==> config.mk <==
export PLATFORM = ihp-sg13g2
export DESIGN_NAME = wishbone_pipelined_controller_flat
export DESIGN_NICKNAME = d
export VERILOG_FILES = /design/src/rtl/wishbone_pkg.sv /design/src/rtl/wishbone_if.sv /design/src/rtl/wishbone_watchdog.sv /design/src/rtl/wishbone_pipelined_controller.sv /design/src/flat_wrapper.sv
export SDC_FILE = /design/constraint.sdc
export NUM_CORES = 1
export LEC_CHECK = 0
export BUFFER_PORTS_ARGS = -buffer_cell sg13g2_buf_1
export CORE_MARGIN = 35
export CORE_UTILIZATION = 48
export DETAILED_ROUTE_END_ITERATION = 10
export PLACE_DENSITY = 0.9
export SYNTH_ARGS = -nofsm -noshare
export SYNTH_HDL_FRONTEND = slang
export SYNTH_SLANG_ARGS = --single-unit
==> constraint.sdc <==
create_clock -name clk_i -period 1.3 [get_ports clk_i]
set_clock_uncertainty 0.05 [all_clocks]
set_input_delay 0.065 -clock clk_i [delete_from_list [all_inputs] [get_ports clk_i]]
set_output_delay 0.065 -clock clk_i [all_outputs]
set_load 0.005 [all_outputs]
==> src/rtl/wishbone_pkg.sv <==
// rtl/wishbone_pkg.sv - shared types for the pipelined Wishbone controller
package wishbone_pkg;

  typedef enum logic [1:0] {
    RSP_OK    = 2'd0,
    RSP_ERR   = 2'd1,
    RSP_RTY   = 2'd2,
    RSP_ABORT = 2'd3
  } rsp_status_t;

  typedef enum logic [1:0] {
    IDLE  = 2'd0,
    BUS   = 2'd1,
    FLUSH = 2'd2
  } wb_ctrl_state_t;

  // err wins over rty, rty wins over ack when a slave asserts several at once
  function automatic rsp_status_t term_status(input logic err, input logic rty);
    if (err) return RSP_ERR;
    if (rty) return RSP_RTY;
    return RSP_OK;
  endfunction

endpackage

==> src/rtl/wishbone_if.sv <==
// rtl/wishbone_if.sv - Wishbone B4 pipelined bus signals with master/slave views
interface wishbone_if #(
  parameter  int ADR_WIDTH = 32,
  parameter  int DAT_WIDTH = 32,
  localparam int SEL_WIDTH = DAT_WIDTH / 8
);
  logic                 cyc_o;
  logic                 stb_o;
  logic                 we_o;
  logic [ADR_WIDTH-1:0] adr_o;
  logic [DAT_WIDTH-1:0] dat_o;
  logic [SEL_WIDTH-1:0] sel_o;
  logic [DAT_WIDTH-1:0] dat_i;
  logic                 ack_i;
  logic                 err_i;
  logic                 rty_i;
  logic                 stall_i;

  modport master (
    output cyc_o, stb_o, we_o, adr_o, dat_o, sel_o,
    input  dat_i, ack_i, err_i, rty_i, stall_i
  );

  modport slave (
    input  cyc_o, stb_o, we_o, adr_o, dat_o, sel_o,
    output dat_i, ack_i, err_i, rty_i, stall_i
  );
endinterface

==> src/rtl/wishbone_watchdog.sv <==
// rtl/wishbone_watchdog.sv - saturating no-termination cycle counter
module wishbone_watchdog #(
  parameter  int TIMEOUT_CYCLES = 255,
  localparam int WD_WIDTH       = $clog2(TIMEOUT_CYCLES + 1)
) (
  input  logic i_clk,
  input  logic i_rst_n,
  input  logic i_clear,
  input  logic i_enable,
  output logic o_expired
);
  logic [WD_WIDTH-1:0] r_cnt;

  always_ff @(posedge i_clk or negedge i_rst_n) begin
    if (!i_rst_n) begin
      r_cnt <= '0;
    end else if (i_clear) begin
      r_cnt <= '0;
    end else if (i_enable && (r_cnt != WD_WIDTH'(TIMEOUT_CYCLES))) begin
      r_cnt <= r_cnt + WD_WIDTH'(1);
    end
  end

  assign o_expired = (r_cnt == WD_WIDTH'(TIMEOUT_CYCLES));
endmodule

==> src/rtl/wishbone_pipelined_controller.sv <==
// rtl/wishbone_pipelined_controller.sv - request stream to Wishbone pipelined cycles
// Slaves terminate in issue order, so responses are produced directly from terminations.
module wishbone_pipelined_controller
  import wishbone_pkg::*;
#(
  parameter  int ADR_WIDTH       = 32,
  parameter  int DAT_WIDTH       = 32,
  parameter  int MAX_OUTSTANDING = 4,
  parameter  int TIMEOUT_CYCLES  = 255,
  localparam int SEL_WIDTH       = DAT_WIDTH / 8
) (
  input  logic                 clk_i,
  input  logic                 rst_ni,
  input  logic                 req_valid_i,
  output logic                 req_ready_o,
  input  logic                 req_we_i,
  input  logic [ADR_WIDTH-1:0] req_adr_i,
  input  logic [DAT_WIDTH-1:0] req_dat_i,
  input  logic [SEL_WIDTH-1:0] req_sel_i,
  output logic                 rsp_valid_o,
  output logic [DAT_WIDTH-1:0] rsp_dat_o,
  output rsp_status_t          rsp_status_o,
  wishbone_if.master           wb
);
  localparam int CNT_WIDTH = $clog2(MAX_OUTSTANDING + 1);

  wb_ctrl_state_t       r_state;
  logic [CNT_WIDTH-1:0] r_count;
  logic                 r_cyc;
  logic                 r_stb;
  logic                 r_we;
  logic [ADR_WIDTH-1:0] r_adr;
  logic [DAT_WIDTH-1:0] r_dat;
  logic [SEL_WIDTH-1:0] r_sel;
  logic                 r_rsp_valid;
  logic [DAT_WIDTH-1:0] r_rsp_dat;
  rsp_status_t          r_rsp_status;

  logic                 w_term;
  logic                 w_acc;
  logic                 w_abort;
  logic                 w_wd_expired;
  logic                 w_wd_clear;
  logic [CNT_WIDTH-1:0] w_cnt_nxt;

  assign w_term = (wb.ack_i | wb.err_i | wb.rty_i) && (r_count != '0) && (r_state == BUS);

  // Gated by reset so the client never sees ready while the block is held in reset
  assign req_ready_o = rst_ni && (r_state != FLUSH) && (!r_stb || !wb.stall_i) &&
                       ((r_count - CNT_WIDTH'(w_term)) < CNT_WIDTH'(MAX_OUTSTANDING));
  assign w_acc       = req_valid_i && req_ready_o;
  assign w_cnt_nxt   = r_count + CNT_WIDTH'(w_acc) - CNT_WIDTH'(w_term);
  assign w_abort     = (r_state == BUS) && (w_term ? (wb.err_i || wb.rty_i) : w_wd_expired);
  assign w_wd_clear  = w_term || (r_count == '0) || (r_state != BUS);

  wishbone_watchdog #(.TIMEOUT_CYCLES(TIMEOUT_CYCLES)) u_watchdog (
    .i_clk     (clk_i),
    .i_rst_n   (rst_ni),
    .i_clear   (w_wd_clear),
    .i_enable  (r_state == BUS),
    .o_expired (w_wd_expired)
  );

  always_ff @(posedge clk_i or negedge rst_ni) begin
    if (!rst_ni) begin
      r_state      <= IDLE;
      r_count      <= '0;
      r_cyc        <= 1'b0;
      r_stb        <= 1'b0;
      r_we         <= 1'b0;
      r_adr        <= '0;
      r_dat        <= '0;
      r_sel        <= '0;
      r_rsp_valid  <= 1'b0;
      r_rsp_dat    <= '0;
      r_rsp_status <= RSP_OK;
    end else begin
      r_rsp_valid  <= 1'b0;
      r_rsp_dat    <= '0;
      r_rsp_status <= RSP_OK;
      if (w_acc) begin
        r_we  <= req_we_i;
        r_adr <= req_adr_i;
        r_dat <= req_dat_i;
        r_sel <= req_sel_i;
      end
      case (r_state)
        IDLE: begin
          r_count <= w_cnt_nxt;
          if (w_acc) begin
            r_state <= BUS;
            r_cyc   <= 1'b1;
            r_stb   <= 1'b1;
          end
        end
        BUS: begin
          r_count <= w_cnt_nxt;
          if (w_term) begin
            r_rsp_valid  <= 1'b1;
            r_rsp_status <= term_status(wb.err_i, wb.rty_i);
            if (!wb.err_i && !wb.rty_i) r_rsp_dat <= wb.dat_i;
          end
          if (w_abort) begin
            r_state <= FLUSH;
            r_cyc   <= 1'b0;
            r_stb   <= 1'b0;
          end else begin
            if (w_cnt_nxt == '0) begin
              r_state <= IDLE;
              r_cyc   <= 1'b0;
            end
            if (w_acc) r_stb <= 1'b1;
            else if (!wb.stall_i) r_stb <= 1'b0;
          end
        end
        FLUSH: begin
          // Every transfer still counted, including one never taken by the slave, reports ABORT
          if (r_count != '0) begin
            r_count      <= r_count - CNT_WIDTH'(1);
            r_rsp_valid  <= 1'b1;
            r_rsp_status <= RSP_ABORT;
          end
          if ((r_count == '0) || (r_count == CNT_WIDTH'(1))) r_state <= IDLE;
        end
        default: r_state <= IDLE;
      endcase
    end
  end

  assign wb.cyc_o     = r_cyc;
  assign wb.stb_o     = r_stb;
  assign wb.we_o      = r_we;
  assign wb.adr_o     = r_adr;
  assign wb.dat_o     = r_dat;
  assign wb.sel_o     = r_sel;
  assign rsp_valid_o  = r_rsp_valid;
  assign rsp_dat_o    = r_rsp_dat;
  assign rsp_status_o = r_rsp_status;
endmodule

==> src/flat_wrapper.sv <==
// flat-port wrapper written by rule: the top's interface ports become plain ports
module wishbone_pipelined_controller_flat import wishbone_pkg::*;
#(
  parameter  int ADR_WIDTH       = 32,
  parameter  int DAT_WIDTH       = 32,
  parameter  int MAX_OUTSTANDING = 4,
  parameter  int TIMEOUT_CYCLES  = 255,
  localparam int SEL_WIDTH       = DAT_WIDTH / 8
)
  (clk_i, rst_ni, req_valid_i, req_ready_o, req_we_i, req_adr_i, req_dat_i, req_sel_i, rsp_valid_o, rsp_dat_o, rsp_status_o, wb_cyc_o, wb_stb_o, wb_we_o, wb_adr_o, wb_dat_o, wb_sel_o, wb_dat_i, wb_ack_i, wb_err_i, wb_rty_i, wb_stall_i);
  wishbone_if #(.ADR_WIDTH(ADR_WIDTH), .DAT_WIDTH(DAT_WIDTH)) wb_i ();
  input  logic clk_i;
  input  logic rst_ni;
  input  logic req_valid_i;
  output logic req_ready_o;
  input  logic req_we_i;
  input  logic [ADR_WIDTH-1:0] req_adr_i;
  input  logic [DAT_WIDTH-1:0] req_dat_i;
  input  logic [SEL_WIDTH-1:0] req_sel_i;
  output logic rsp_valid_o;
  output logic [DAT_WIDTH-1:0] rsp_dat_o;
  output rsp_status_t rsp_status_o;
  output wire logic [$bits(wb_i.cyc_o)-1:0] wb_cyc_o;
  output wire logic [$bits(wb_i.stb_o)-1:0] wb_stb_o;
  output wire logic [$bits(wb_i.we_o)-1:0] wb_we_o;
  output wire logic [$bits(wb_i.adr_o)-1:0] wb_adr_o;
  output wire logic [$bits(wb_i.dat_o)-1:0] wb_dat_o;
  output wire logic [$bits(wb_i.sel_o)-1:0] wb_sel_o;
  input wire logic [$bits(wb_i.dat_i)-1:0] wb_dat_i;
  input wire logic [$bits(wb_i.ack_i)-1:0] wb_ack_i;
  input wire logic [$bits(wb_i.err_i)-1:0] wb_err_i;
  input wire logic [$bits(wb_i.rty_i)-1:0] wb_rty_i;
  input wire logic [$bits(wb_i.stall_i)-1:0] wb_stall_i;
  assign wb_cyc_o = wb_i.cyc_o;
  assign wb_stb_o = wb_i.stb_o;
  assign wb_we_o = wb_i.we_o;
  assign wb_adr_o = wb_i.adr_o;
  assign wb_dat_o = wb_i.dat_o;
  assign wb_sel_o = wb_i.sel_o;
  assign wb_i.dat_i = wb_dat_i;
  assign wb_i.ack_i = wb_ack_i;
  assign wb_i.err_i = wb_err_i;
  assign wb_i.rty_i = wb_rty_i;
  assign wb_i.stall_i = wb_stall_i;
  wishbone_pipelined_controller #(.ADR_WIDTH(ADR_WIDTH), .DAT_WIDTH(DAT_WIDTH), .MAX_OUTSTANDING(MAX_OUTSTANDING), .TIMEOUT_CYCLES(TIMEOUT_CYCLES)) u_core (.clk_i(clk_i), .rst_ni(rst_ni), .req_valid_i(req_valid_i), .req_ready_o(req_ready_o), .req_we_i(req_we_i), .req_adr_i(req_adr_i), .req_dat_i(req_dat_i), .req_sel_i(req_sel_i), .rsp_valid_o(rsp_valid_o), .rsp_dat_o(rsp_dat_o), .rsp_status_o(rsp_status_o), .wb(wb_i));
endmodule
==> results of run 1 <==
-- worst max-delay path by stage --
stage | slack, ps | from | cells past startpoint | endpoint
after global placement | 20 | u_core.r_state[0]$_DFFE_PN0P_ | 8 | u_core.r_count[1]$_DFFE_PN0P_
after CTS | -6 | u_core.r_state[0]$_DFFE_PN0P_ | 10 | u_core.r_count[2]$_DFFE_PN0P_
after detailed placement | -80 | u_core.r_state[0]$_DFFE_PN0P_ | 8 | u_core.r_count[1]$_DFFE_PN0P_
final | 10 | u_core.r_count[0]$_DFFE_PN0P_ | 7 | u_core.wb.dat_o[13]$_DFFE_PN0P_
after global routing | -70 | u_core.r_state[1]$_DFFE_PN0P_ | 7 | u_core.wb.dat_o[13]$_DFFE_PN0P_
after floorplan | 70 | u_core.r_state[0]$_DFFE_PN0P_ | 6 | u_core.wb.adr_o[12]$_DFFE_PN0P_
-- kinds of logic after synthesis --
| logic type | count (synthesis) | synth area share (%) |
|---|---|---|
| DFF | 119 | 69.02 |
| and+or+nand+nor | 83 | 9.130 |
| muxes | 69 | 15.34 |
| AOI/OAI and AO/OA | 26 | 2.943 |
| buffers and inverters | 18 | 3.050 |
| xor gates and xnor gates | 3 | 0.5156 |
-- cell type report --
| type | instances | area (sq um) |
|---|---|---|
| sequential | 119 | 5837 |
| clock buffer | 49 | 856.4 |
| timing repair buffer | 384 | 4142 |
| inverter | 5 | 27.22 |
| clock inverter | 9 | 48.99 |
| multi-input combinational | 181 | 2368 |
| fill | 584 | 3747 |
-- worst register-to-register path: stages, from the launching register on --
cell	delay, ps
sg13g2_dfrbpq_2	190
sg13g2_or2_1	140
sg13g2_nand3b_1	160
sg13g2_a21oi_2	130
sg13g2_buf_16	120
sg13g2_buf_8	90
sg13g2_buf_2	110
sg13g2_mux2_1	180
-- per-layer routing --
layer,GRT usage (%),part of all wire (%),vias up
Metal1,-,-,2051
Metal2,23.17,58,2034
Metal3,11.80,38,139
Metal4,0.2719,3.5,2
Metal5,0,0.0072,-
-- per-stage QoR --
stage	cell area, sq um	utilization, %	setup slack, ps	total power [mW]
CTS	13030	76.56	-5.999	12.42
detailed placement	10360	60.84	-77.92	9.289
floorplan	8446	-	70.84	8.026
global placement	10360	60.84	24.02	9.172
finish	13280	77.99	9.741	12.72
global route	13280	77.99	-70.08	13.25
-- flip-flops by register name, summed over array words and instances, names as in the netlist --
signal,cells
u_core.r_count,3
u_core.r_state,2
u_core.u_watchdog.r_cnt,8
u_core.rsp_valid_o,1
u_core.rsp_status_o,2
u_core.rsp_dat_o,32
u_core.wb.adr_o,32
u_core.wb.stb_o,1
u_core.wb.cyc_o,1
u_core.wb.sel_o,4
u_core.wb.dat_o,32
u_core.wb.we_o,1
-- cell usage after synthesis, drive strengths merged, types with 3 or more instances --
| master | instances | area share, % |
|---|---|---|
| a21oi | 14 | 1.6 |
| buf | 13 | 2.7 |
| nand3b | 4 | 0.60 |
| dfrbpq | 119 | 69 |
| nor3 | 3 | 0.32 |
| nand3 | 3 | 0.32 |
| or2 | 4 | 0.43 |
| xnor2 | 3 | 0.52 |
| nand2 | 12 | 1.0 |
| nor2 | 9 | 0.82 |
| mux2 | 69 | 15 |
| o21ai | 10 | 1.1 |
| nor2b | 4 | 0.47 |
| inv | 5 | 0.32 |
| and2 | 34 | 3.7 |
-- power by group through the flow --
| stage | combinational [mW] | sequential, mW | clock, mW |
|---|---|---|---|
| after floorplan | 1.01 | 7.01 | 0 |
| after global placement | 2.20 | 6.97 | 0 |
| after detailed placement | 2.25 | 7.03 | 0 |
| after CTS | 2.49 | 6.99 | 2.95 |
| after global routing | 2.91 | 7.15 | 3.19 |
| final | 2.68 | 7.07 | 2.98 |
-- repair_timing --
| action | CTS | global route |
|---|---|---|
| hold endpoints to repair | 104 | 0 |
| gates cloned | 0 | 0 |
| resized for setup | 4 | 26 |
| hold buffers | 104 | 0 |
| setup buffers | 5 | 9 |
| pin swaps | 3 | 14 |
| endpoints found under the setup margin | 45 | 63 |
==> impl_results.rst, run 1 <==
.. list-table::
   :header-rows: 1

   * - Metric
     - Value
   * - Antenna Violating Nets Remaining
     - 0
   * - I/O pin count
     - 215
   * - Source-to-sink clock delay at the later pin of the worst-skew pair
     - between 400 and 500 ps
   * - Via count
     - 4,226
   * - Synthesized net count
     - 426
   * - Library cells used by synthesis
     - 29
   * - Net load switching power
     - between 2 and 3 mW
   * - Sw Ratio
     - 21.75%
   * - Violations in the final reports
     - max-fanout violations
   * - Status
     - finished with violations
   * - Port Buffers
     - 214
   * - Clk sink count
     - 119
   * - GRT Overall Usage
     - 8.496%
   * - Setup-violating endpoint count in the final report
     - 0
   * - Hold slack
     - roughly 50 ps
   * - Well tap count
     - 0
   * - Average wire per cell in the routed design
     - 36.95 um
   * - Final period demand of the worst path
     - 1290 ps
   * - Final standard cell count with taps included and fillers excluded
     - around 750
   * - Average cell area after synthesis
     - 26.56 sq um
   * - Combinational Power Share
     - 21.0%
   * - Nets
     - 848
   * - Number of search-and-repair iterations in the first detailed-routing pass
     - 4
   * - Kind of cell with the highest combined delay on the critical path
     - simple AND/OR/NAND/NOR gates
   * - Wire length of the first global-routing pass
     - about 38,000 um
   * - Clock Tree Root
     - sg13g2_buf_4
   * - Fmax
     - 775.0 MHz
   * - Top library cells by usage in the layout, fill and taps aside
     - sg13g2_buf_1 (256), sg13g2_dfrbpq_1 (115), sg13g2_dlygate4sd3_1 (104)
   * - Total congestion overflow
     - 0
   * - Max-Cap Viols
     - 0
   * - Post-CTS clock slew at the launch and capture registers of the worst setup and hold paths
     - 40 ps
   * - Class of the most critical hold timing path
     - input port to async pin
   * - Static Leak
     - 375.4 nW
   * - Routability congestion estimate from global placement
     - 0.5986
   * - Maximum number of pins on one net before global-route repair
     - 17
   * - Worst slew slack as a fraction of its limit
     - 90.12%
   * - Final worst path period share
     - 99.25%
   * - Dominant register cell in the synthesized netlist
     - sg13g2_dfrbpq_1
   * - Ys Warns
     - 1
   * - ANT cells
     - 0
   * - Via count of the first global-routing pass
     - 4,282
   * - Hpwl dp
     - 18,700 um
   * - Synthesis-to-finish area growth
     - 57.23%
   * - Violation count after the first detailed-route iteration
     - 272
   * - Initial antenna violation count
     - 0
   * - Pins over their fanout limit
     - 1
   * - H-tree level count
     - 5
   * - Mapped Cells
     - 318
   * - Most frequent standard cell in the layout excluding fill and tap cells
     - sg13g2_buf_1
   * - Power density of the placed cells
     - 958.2 nW/um^2
   * - Longest individual stage delay on the worst path
     - 190 ps
   * - Category of the worst setup path capture point
     - flip-flop
   * - Post-synth design cell area
     - roughly 8400 sq um
   * - Die X-Extent
     - 202.7 um
   * - Final WL
     - 27,600 um
   * - Setup TNS
     - 0 ps
   * - Floorplan die height
     - 202.7 um
   * - Final-report max-slew violation count
     - 0
   * - Reg2Reg Setup Slack
     - 10 ps
   * - Buffers and inverters on the worst path
     - 3
   * - CTS Buffer Depth
     - 3
   * - Worst Path Arrival
     - 1530 ps
   * - Vias per Instance
     - 5.657
   * - Startpoint of the worst register-to-register path
     - u_core.r_count[0]$_DFFE_PN0P_
   * - Worst-case reg-to-reg path depth
     - 7
   * - Detail Route Metal4 WL
     - 957 um
   * - Number of placement rows
     - 34
   * - Die area
     - 41,070 sq um
   * - Type of the worst setup path
     - flip-flop to flip-flop
   * - Setup repair after global routing missed its margin
     - yes
   * - CP required
     - 1540 ps
   * - Amount of wire on Metal3 after detailed routing
     - 10,560 um
   * - Clock group share of total power
     - 23.4%
   * - Register bit count reported by yosys
     - 119
   * - Number of buffers added by the clock tree synthesis step
     - 49
   * - Total DRC errors in the routed layout
     - 0
   * - Core Area
     - 17,030 sq um
   * - Post-route Metal2 wirelength
     - 16,090 um
   * - Cell Count Post-Placement
     - 573
   * - Final Hold Violating Endpoints
     - 0
   * - Share of cells above drive strength 1
     - 14.59%
   * - Register area share after synthesis
     - 69.02%
   * - CP Max Fanout
     - 8
   * - Portion of total power attributed to sequential cells
     - 55.5%
   * - Initial core utilization
     - around 50%
   * - Cell at the slowest stage of the critical path
     - sg13g2_dfrbpq_2
   * - Ordered list of cells on the worst path
     - or2_1 -> nand3b_1 -> a21oi_2 -> buf_16 -> buf_8 -> buf_2 -> mux2_1
   * - Startpoint class of the critical path
     - flip-flop
   * - Worst-margin pin slew
     - ~250 ps
   * - Worst ir drop on vdd
     - 0.007428 V
   * - Int Pwr
     - 9.956 mW
   * - CTS tree
     - built
   * - Capture instance of the worst register-to-register path
     - u_core.wb.dat_o[13]$_DFFE_PN0P_
No activity file was read; power rests on OpenSTA's default activity.
==> run 2, diff against run 1 <==
--- a/config.mk
+++ b/config.mk
@@ -5,11 +5,12 @@
 export SDC_FILE = /design/constraint.sdc
 export NUM_CORES = 1
 export LEC_CHECK = 0
+export ABC_AREA = 1
 export BUFFER_PORTS_ARGS = -buffer_cell sg13g2_buf_1
 export CORE_MARGIN = 35
-export CORE_UTILIZATION = 48
+export CORE_UTILIZATION = 49
 export DETAILED_ROUTE_END_ITERATION = 10
-export PLACE_DENSITY = 0.9
+export PLACE_DENSITY = 0.91
 export SYNTH_ARGS = -nofsm -noshare
 export SYNTH_HDL_FRONTEND = slang
 export SYNTH_SLANG_ARGS = --single-unit
==> run 2 against run 1 <==
Against the previous run: the run still ends with max-fanout violations unresolved; via count rose by 12%; cell area increased by 1.7%; synthesized cell count grew 6.3%.
==> impl_results.rst, run 2 <==
.. list-table::
   :header-rows: 1

   * - Metric
     - Value
   * - Hpwl dp
     - about 19,000 um
   * - Longest individual stage delay on the worst path
     - 200 ps
   * - Category of the worst setup path capture point
     - flip-flop
   * - Top library cells by usage in the layout, fill and taps aside
     - sg13g2_buf_1 (269), sg13g2_dfrbpq_1 (112), sg13g2_dlygate4sd3_1 (107)
   * - Maximum number of pins on one net before global-route repair
     - 17
   * - Antenna Violating Nets Remaining
     - 0
   * - Startpoint of the worst register-to-register path
     - u_core.u_watchdog.r_cnt[0]$_DFFE_PN0P_
   * - Max-Cap Viols
     - 0
   * - Well tap count
     - 0
   * - Final worst path period share
     - between 90% and 100%
   * - Pins over their fanout limit
     - 1
   * - Library cells used by synthesis
     - 25
   * - Final Hold Violating Endpoints
     - 0
   * - Register bit count reported by yosys
     - 119
   * - CP required
     - 1550 ps
   * - Floorplan die height
     - 202.6 um
   * - Most prevalent standard cell on the critical path
     - sg13g2_nand2_1
   * - Worst ir drop on vdd
     - about 0.012 V
   * - Average wire per cell in the routed design
     - 39.28 um
   * - Worst setup startpoint
     - u_core.u_watchdog.r_cnt[0]$_DFFE_PN0P_
   * - Fmax
     - just under 800 MHz
   * - Ys Warns
     - 1
   * - Register area share after synthesis
     - 67.63%
   * - Synthesis-to-finish area growth
     - 56.72%
   * - Area contributors post-synth
     - sg13g2_dfrbpq_1 (68%), sg13g2_mux2_1 (15%), sg13g2_and3_1 (4.9%)
   * - Worst slew slack as a fraction of its limit
     - 90.06%
   * - H-tree level count
     - 5
   * - Average cell area after synthesis
     - roughly 26 sq um
   * - Amount of wire on Metal3 after detailed routing
     - 10,520 um
   * - Startpoint class of the critical path
     - flip-flop
   * - Core Area
     - 17,030 sq um
   * - Most frequent standard cell in the layout excluding fill and tap cells
     - sg13g2_buf_1
   * - Final WL
     - 30,640 um
   * - Most frequent cell after synthesis
     - sg13g2_dfrbpq_1
   * - Post-synth design cell area
     - 8620 sq um
   * - Ordered list of cells on the worst path
     - nand3_1 -> nor2_2 -> nand2_2 -> nor2_2 -> inv_2 -> o21ai_1 -> buf_1 -> nor2b_1 -> nand2b_1 -> nand2_1 -> nand2_1 -> nand2_1
   * - Dominant register cell in the synthesized netlist
     - sg13g2_dfrbpq_1
   * - Worst-margin pin slew
     - 249.2 ps
   * - Initial core utilization
     - 50.63%
   * - Worst-case reg-to-reg path depth
     - 12
   * - GRT Overall Usage
     - 9.232%
   * - Static Leak
     - 365.3 nW
   * - Clock Tree Root
     - sg13g2_buf_4
   * - Vias per Instance
     - 6.059
   * - Via count
     - 4,726
   * - Total congestion overflow
     - 0
   * - Detail Route Metal4 WL
     - 2031 um
   * - Number of search-and-repair iterations in the first detailed-routing pass
     - 5
   * - Setup repair after global routing missed its margin
     - yes
   * - Synth area leader
     - sg13g2_dfrbpq_1
   * - Worst Path Arrival
     - 1550 ps
   * - Capture instance of the worst register-to-register path
     - u_core.wb.stb_o$_DFFE_PN0P_
   * - Source-to-sink clock delay at the later pin of the worst-skew pair
     - between 400 and 500 ps
   * - Leading post-synthesis cells by instance count
     - sg13g2_dfrbpq_1 (119), sg13g2_mux2_1 (69), sg13g2_and3_1 (33)
   * - Setup-violating endpoint count in the final report
     - 0
   * - Place WS
     - -46.14 ps
   * - CTS tree
     - built
   * - CP Max Fanout
     - 4
   * - Total DRC errors in the routed layout
     - 0
   * - Violations in the final reports
     - max-fanout violations
   * - Class of the most critical hold timing path
     - input port to flip-flop
   * - Port Buffers
     - 214
   * - Reg2Reg Setup Slack
     - 4 ps
   * - Via count of the first global-routing pass
     - 4,586
   * - Status
     - finished with violations
   * - Cell Count Post-Placement
     - 600
   * - Die X-Extent
     - ~200 um
   * - Number of buffers added by the clock tree synthesis step
     - 49
   * - Clk sink count
     - 119
   * - Setup TNS
     - 0 ps
   * - ANT cells
     - 0
   * - Yosys top cell area share
     - approximately two thirds
   * - Final-report max-slew violation count
     - 0
   * - Worst setup margin
     - 3.598 ps
   * - Final standard cell count with taps included and fillers excluded
     - 780
   * - Routability congestion estimate from global placement
     - approximately 0.6
   * - CP Capture Point
     - u_core.wb.stb_o$_DFFE_PN0P_
   * - Wire length of the first global-routing pass
     - 40,960 um
   * - Synthesized net count
     - 446
   * - CTS Buffer Depth
     - 3
   * - Mapped Cells
     - about 340
   * - I/O pin count
     - between 200 and 250
   * - Violation count after the first detailed-route iteration
     - 472
   * - Post-route Metal2 wirelength
     - 18,080 um
   * - Nets
     - 881
   * - Type of the worst setup path
     - flip-flop to flip-flop
   * - Die area
     - 41,060 sq um
   * - Share of cells above drive strength 1
     - 12.69%
   * - Final period demand of the worst path
     - between 1000 and 1500 ps
   * - Power density of the placed cells
     - between 900 and 1000 nW/um^2
   * - Post-CTS clock slew at the launch and capture registers of the worst setup and hold paths
     - 40 ps
   * - Hold slack
     - 111.9 ps
   * - Initial antenna violation count
     - 0
   * - Number of placement rows
     - 34
   * - Cell at the slowest stage of the critical path
     - sg13g2_dfrbpq_2
==> run 2: changes by cell type in the layout (fill, tap and decap cells not counted), moves of 4 or more <==
| cell | before | now |
|---|---|---|
| sg13g2_a21oi_1 | 12 | 6 |
| sg13g2_mux2_2 | 24 | 0 |
| sg13g2_inv_1 | 14 | 21 |
| sg13g2_nand3b_1 | 4 | 0 |
| sg13g2_nand2_2 | 1 | 5 |
| sg13g2_nand3_1 | 3 | 8 |
| sg13g2_and2_1 | 34 | 1 |
| sg13g2_mux2_1 | 45 | 69 |
| sg13g2_nand2_1 | 11 | 22 |
| sg13g2_buf_1 | 256 | 269 |
| sg13g2_or2_1 | 4 | 0 |
| sg13g2_and3_1 | 0 | 33 |
| sg13g2_nor2_2 | 1 | 7 |
==> run 2: worst max-delay path, delay by kind of cell (launching register included) <==
kind	cells	cell delay [ps]
AO/OA/AOI/OAI	1	180
flip-flops	1	200
buffers and inverters	2	160
AND/OR/NAND/NOR	9	600
==> run 2: worst min-delay path by stage <==
stage	startpoint	cells after the start	slack (ps)	endpoint
final	wb_dat_i[14]	3	110	u_core.rsp_dat_o[14]$_DFF_PN0_
after global routing	wb_dat_i[14]	3	80	u_core.rsp_dat_o[14]$_DFF_PN0_
after CTS	rst_ni	6	80	u_core.wb.dat_o[6]$_DFFE_PN0P_
after detailed placement	wb_dat_i[8]	2	170	u_core.rsp_dat_o[8]$_DFF_PN0_
after global placement	wb_dat_i[8]	2	170	u_core.rsp_dat_o[8]$_DFF_PN0_
after floorplan	rst_ni	0	110	u_core.r_count[0]$_DFFE_PN0P_
==> run 2: report_power, final <==
| part | switching, mW | total (mW) | internal (mW) |
|---|---|---|---|
| Combinational | 1.54 | 3.22 | 1.68 |
| Sequential | 0.484 | 7.17 | 6.68 |
| Clock | 1.21 | 3.05 | 1.85 |
| Total | 3.23 | 13.4 | 10.2 |
==> run 2: per-layer routing <==
metal	up-vias	part of all wire, %	GRT usage, %
Metal5	-	0.0065	0
Metal4	2	6.6	0.6903
Metal3	261	34	11.38
Metal2	2313	59	26.61
Metal1	2150	-	-
==> run 2: cells by family (layout without fill, tap and decap cells) <==
group / Yosys count / in the layout / synth area share (%)
compound gates: 20 / 20 / 2.210
buf+inv: 29 / 471 / 3.999
simple gates: 98 / 98 / 11.13
mux: 69 / 69 / 14.52
xor+xnor: 3 / 3 / 0.5052
flops: 119 / 119 / 67.63
==> run 2: cell type report <==
cell class	instances	area, sq um
Timing Repair Buffer	398	4175
Clock buffer	49	856.4
Multi-Input combinational cell	190	2493
Clock inverter	9	48.99
Sequential cell	119	5842
Inverter	15	94.35
Fill cell	545	3516
==> run 2: what timing repair did <==
action                                  in CTS  in global routing
resized for setup                            7                 48
endpoints found under the hold margin      106                  0
pin swaps                                    0                 15
hold buffers                               107                  0
setup buffers                                0                 15
endpoints found under the setup margin      35                100
==> run 2: metrics by stage <==
step                area (sq um)  power, mW  utilization, %
floorplan                   8620      8.371               -
global placement           10410      9.553           61.14
detailed placement         10410      9.679           61.14
CTS                        13090      12.83           76.88
global route               13510      13.96           79.35
finish                     13510      13.44           79.35
==> run 3, diff against run 2 <==
--- a/config.mk
+++ b/config.mk
@@ -7,10 +7,12 @@
 export LEC_CHECK = 0
 export ABC_AREA = 1
 export BUFFER_PORTS_ARGS = -buffer_cell sg13g2_buf_1
+export CELL_PAD_IN_SITES_DETAIL_PLACEMENT = 0
+export CELL_PAD_IN_SITES_GLOBAL_PLACEMENT = 1
 export CORE_MARGIN = 35
-export CORE_UTILIZATION = 49
+export CORE_UTILIZATION = 39
 export DETAILED_ROUTE_END_ITERATION = 10
-export PLACE_DENSITY = 0.91
+export PLACE_DENSITY = 0.9
 export SYNTH_ARGS = -nofsm -noshare
 export SYNTH_HDL_FRONTEND = slang
 export SYNTH_SLANG_ARGS = --single-unit
==> run 3 against run 2 <==
Against the previous run: the flow still finishes with violations (max-fanout violations); flip-flop and latch count unchanged; clock power increased by 68%; routed wire length is 9.0% lower; critical path depth down 1; cell area increased by 4.1%; power increased by 14%.
==> impl_results.rst, run 3 (synthesis results as in run 2) <==
.. list-table::
   :header-rows: 1

   * - Metric
     - Value
   * - ANT cells
     - 0
   * - Post-CTS clock slew at the launch and capture registers of the worst setup and hold paths
     - 20 ps
   * - Via count of the first global-routing pass
     - 4,567
   * - Startpoint class of the critical path
     - flip-flop
   * - Via count
     - 4,348
   * - Reg2Reg Setup Slack
     - 10 ps
   * - Final period demand of the worst path
     - 1287 ps
   * - Well tap count
     - 0
   * - Clock Tree Root
     - sg13g2_buf_8
   * - CTS Buffer Depth
     - 3
   * - Ordered list of cells on the worst path
     - inv_4 -> nor2_2 -> nand3_1 -> buf_1 -> nand2_1 -> nand2_2 -> nor2b_1 -> nand3_1 -> nand2_2 -> nand3_1 -> nand2_1
   * - Nets
     - 882
   * - Final-report max-slew violation count
     - 0
   * - Type of the worst setup path
     - flip-flop to flip-flop
   * - Longest individual stage delay on the worst path
     - 210 ps
   * - CP required
     - 1490 ps
   * - Worst setup startpoint
     - u_core.r_state[0]$_DFFE_PN0P_
   * - Final WL
     - 27,880 um
   * - Routability congestion estimate from global placement
     - 0.6285
   * - H-tree level count
     - 5
   * - Worst ir drop on vdd
     - roughly 0.0077 V
   * - CTS tree
     - built
   * - Average wire per cell in the routed design
     - 35.70 um
   * - Final Hold Violating Endpoints
     - 0
   * - Total congestion overflow
     - 0
   * - Worst-margin pin slew
     - ~250 ps
   * - Initial core utilization
     - about two fifths
   * - Vias per Instance
     - 5.567
   * - Wire length of the first global-routing pass
     - 39,060 um
   * - Max-Cap Viols
     - 0
   * - Worst hold start
     - wb_ack_i
   * - Most prevalent standard cell on the critical path
     - sg13g2_nand3_1
   * - Number of buffers added by the clock tree synthesis step
     - 49
   * - Pins over their fanout limit
     - 1
   * - Detail Route Metal4 WL
     - 846 um
   * - Final worst path period share
     - between 90% and 100%
   * - Cell at the slowest stage of the critical path
     - sg13g2_dfrbpq_2
   * - Post-route Metal2 wirelength
     - 16,310 um
   * - Worst-case reg-to-reg path depth
     - 11
   * - Violation count after the first detailed-route iteration
     - 240
   * - Total DRC errors in the routed layout
     - 0
   * - Die X-Extent
     - 218.7 um
   * - Clk sink count
     - around 120
   * - Net load switching power
     - 3.307 mW
   * - Amount of wire on Metal3 after detailed routing
     - between 10,000 and 15,000 um
   * - Worst slew slack as a fraction of its limit
     - approximately nine tenths
   * - Static Leak
     - between 600 and 700 nW
   * - Worst Path Arrival
     - 1480 ps
   * - Clock group share of total power
     - 33.3%
   * - Startpoint of the worst register-to-register path
     - u_core.r_state[0]$_DFFE_PN0P_
   * - Source-to-sink clock delay at the later pin of the worst-skew pair
     - 360 ps
   * - Setup repair after global routing missed its margin
     - yes
   * - GRT Overall Usage
     - 7.529%
   * - Sw Ratio
     - 21.57%
   * - Hpwl dp
     - approximately 20,000 um
   * - CP Max Fanout
     - 4
   * - Status
     - finished with violations
   * - Setup-violating endpoint count in the final report
     - 0
   * - I/O pin count
     - 215
   * - Hold slack
     - slightly below 40 ps
   * - Most frequent standard cell in the layout excluding fill and tap cells
     - sg13g2_buf_1
   * - Die area
     - 47,820 sq um
   * - Synthesis-to-finish area growth
     - 63.21%
   * - Final standard cell count with taps included and fillers excluded
     - 781
   * - Class of the most critical hold timing path
     - input port to flip-flop
   * - Power density of the placed cells
     - 1090 nW/um^2
   * - Antenna Violating Nets Remaining
     - 0
   * - Violations in the final reports
     - max-fanout violations
   * - Int Pwr
     - between 10 and 15 mW
   * - Fmax
     - 777.1 MHz
   * - Port Buffers
     - roughly 210
   * - Endpoint of the worst hold path
     - u_core.u_watchdog.r_cnt[4]$_DFFE_PN0P_
   * - Initial antenna violation count
     - 0
   * - Capture instance of the worst register-to-register path
     - u_core.wb.cyc_o$_DFFE_PN0P_
   * - Top library cells by usage in the layout, fill and taps aside
     - sg13g2_buf_1 (267), sg13g2_dfrbpq_1 (114), sg13g2_dlygate4sd3_1 (105)
   * - Number of search-and-repair iterations in the first detailed-routing pass
     - 4
   * - Core Area
     - 21,300 sq um
   * - Share of cells above drive strength 1
     - 12.68%
   * - Number of placement rows
     - 38
   * - Portion of total power attributed to sequential cells
     - 46.6%
   * - Hold path cells
     - 7
   * - Maximum number of pins on one net before global-route repair
     - 17
   * - Category of the worst setup path capture point
     - flip-flop
   * - Floorplan die height
     - 218.7 um
   * - Cell Count Post-Placement
     - around 600
   * - Combinational Power Share
     - 20.1%
-- run 3: cell count changes in the layout (fill, tap and decap cells not counted), sizes merged --
cell | before | now
buf | 340 | 343
dlygate4sd3 | 107 | 105
-- run 3: worst max-delay path by stage --
stage / to
2_1_floorplan: u_core.r_count[0]$_DFFE_PN0P_
4_1_cts: u_core.wb.cyc_o$_DFFE_PN0P_
5_1_grt: u_core.r_state[0]$_DFFE_PN0P_
3_3_place_gp: u_core.wb.cyc_o$_DFFE_PN0P_
3_5_place_dp: u_core.rsp_dat_o[5]$_DFF_PN0_
6_report: u_core.wb.cyc_o$_DFFE_PN0P_
-- run 3: repair_timing --
| action | in CTS | in global routing |
|---|---|---|
| setup buffers | 1 | 15 |
| pin swaps | 3 | 9 |
| hold endpoints to repair | 104 | 0 |
| hold buffers | 105 | 0 |
| setup endpoints to repair | 25 | 83 |
| gates resized for setup | 6 | 36 |
-- run 3: layout make-up --
type / count / area, sq um
inverters: 15 / 92.53
multi-input cells: 190 / 2477
fillers: 919 / 7236
flip-flops and latches: 119 / 5839
clock buffers: 49 / 1504
repair buffers: 399 / 4108
clock inverters: 9 / 48.99
-- run 3: power groups by stage --
stage          Sequential, mW  Clock, mW  Combinational [mW]
4_1_cts                  7.12       5.10                2.87
5_1_grt                  7.24       5.34                3.36
2_1_floorplan            7.10          0                1.27
6_report                 7.14       5.11                3.08
3_5_place_dp             7.14          0                2.63
3_3_place_gp             7.10          0                2.53
-- run 3: metrics by stage --
step	util [%]	instance area [sq um]	power, mW	worst slack, ps	TNS (ps)
after global placement	49.07	10450	9.632	10.82	0
after detailed placement	49.11	10460	9.764	-84.66	-702.8
after CTS	64.57	13760	15.09	1.375	0
final	66.04	14070	15.33	13.16	0
after global routing	66.04	14070	15.94	-101.5	-2364
after floorplan	-	8620	8.371	31.57	0
-- run 3: critical path: cells and delay by family (launching register included) --
kind	cells	cell delay [ps]
and+or+nand+nor	9	760
DFF	1	210
buffers and inverters	2	150
-- run 3: metal layers --
metal	vias up	GRT usage, %	share of wire (%)
Metal2	2089	20.62	58
Metal3	111	10.41	38
Metal4	0	0.1791	3.0
Metal1	2148	-	-
Metal5	-	0	0
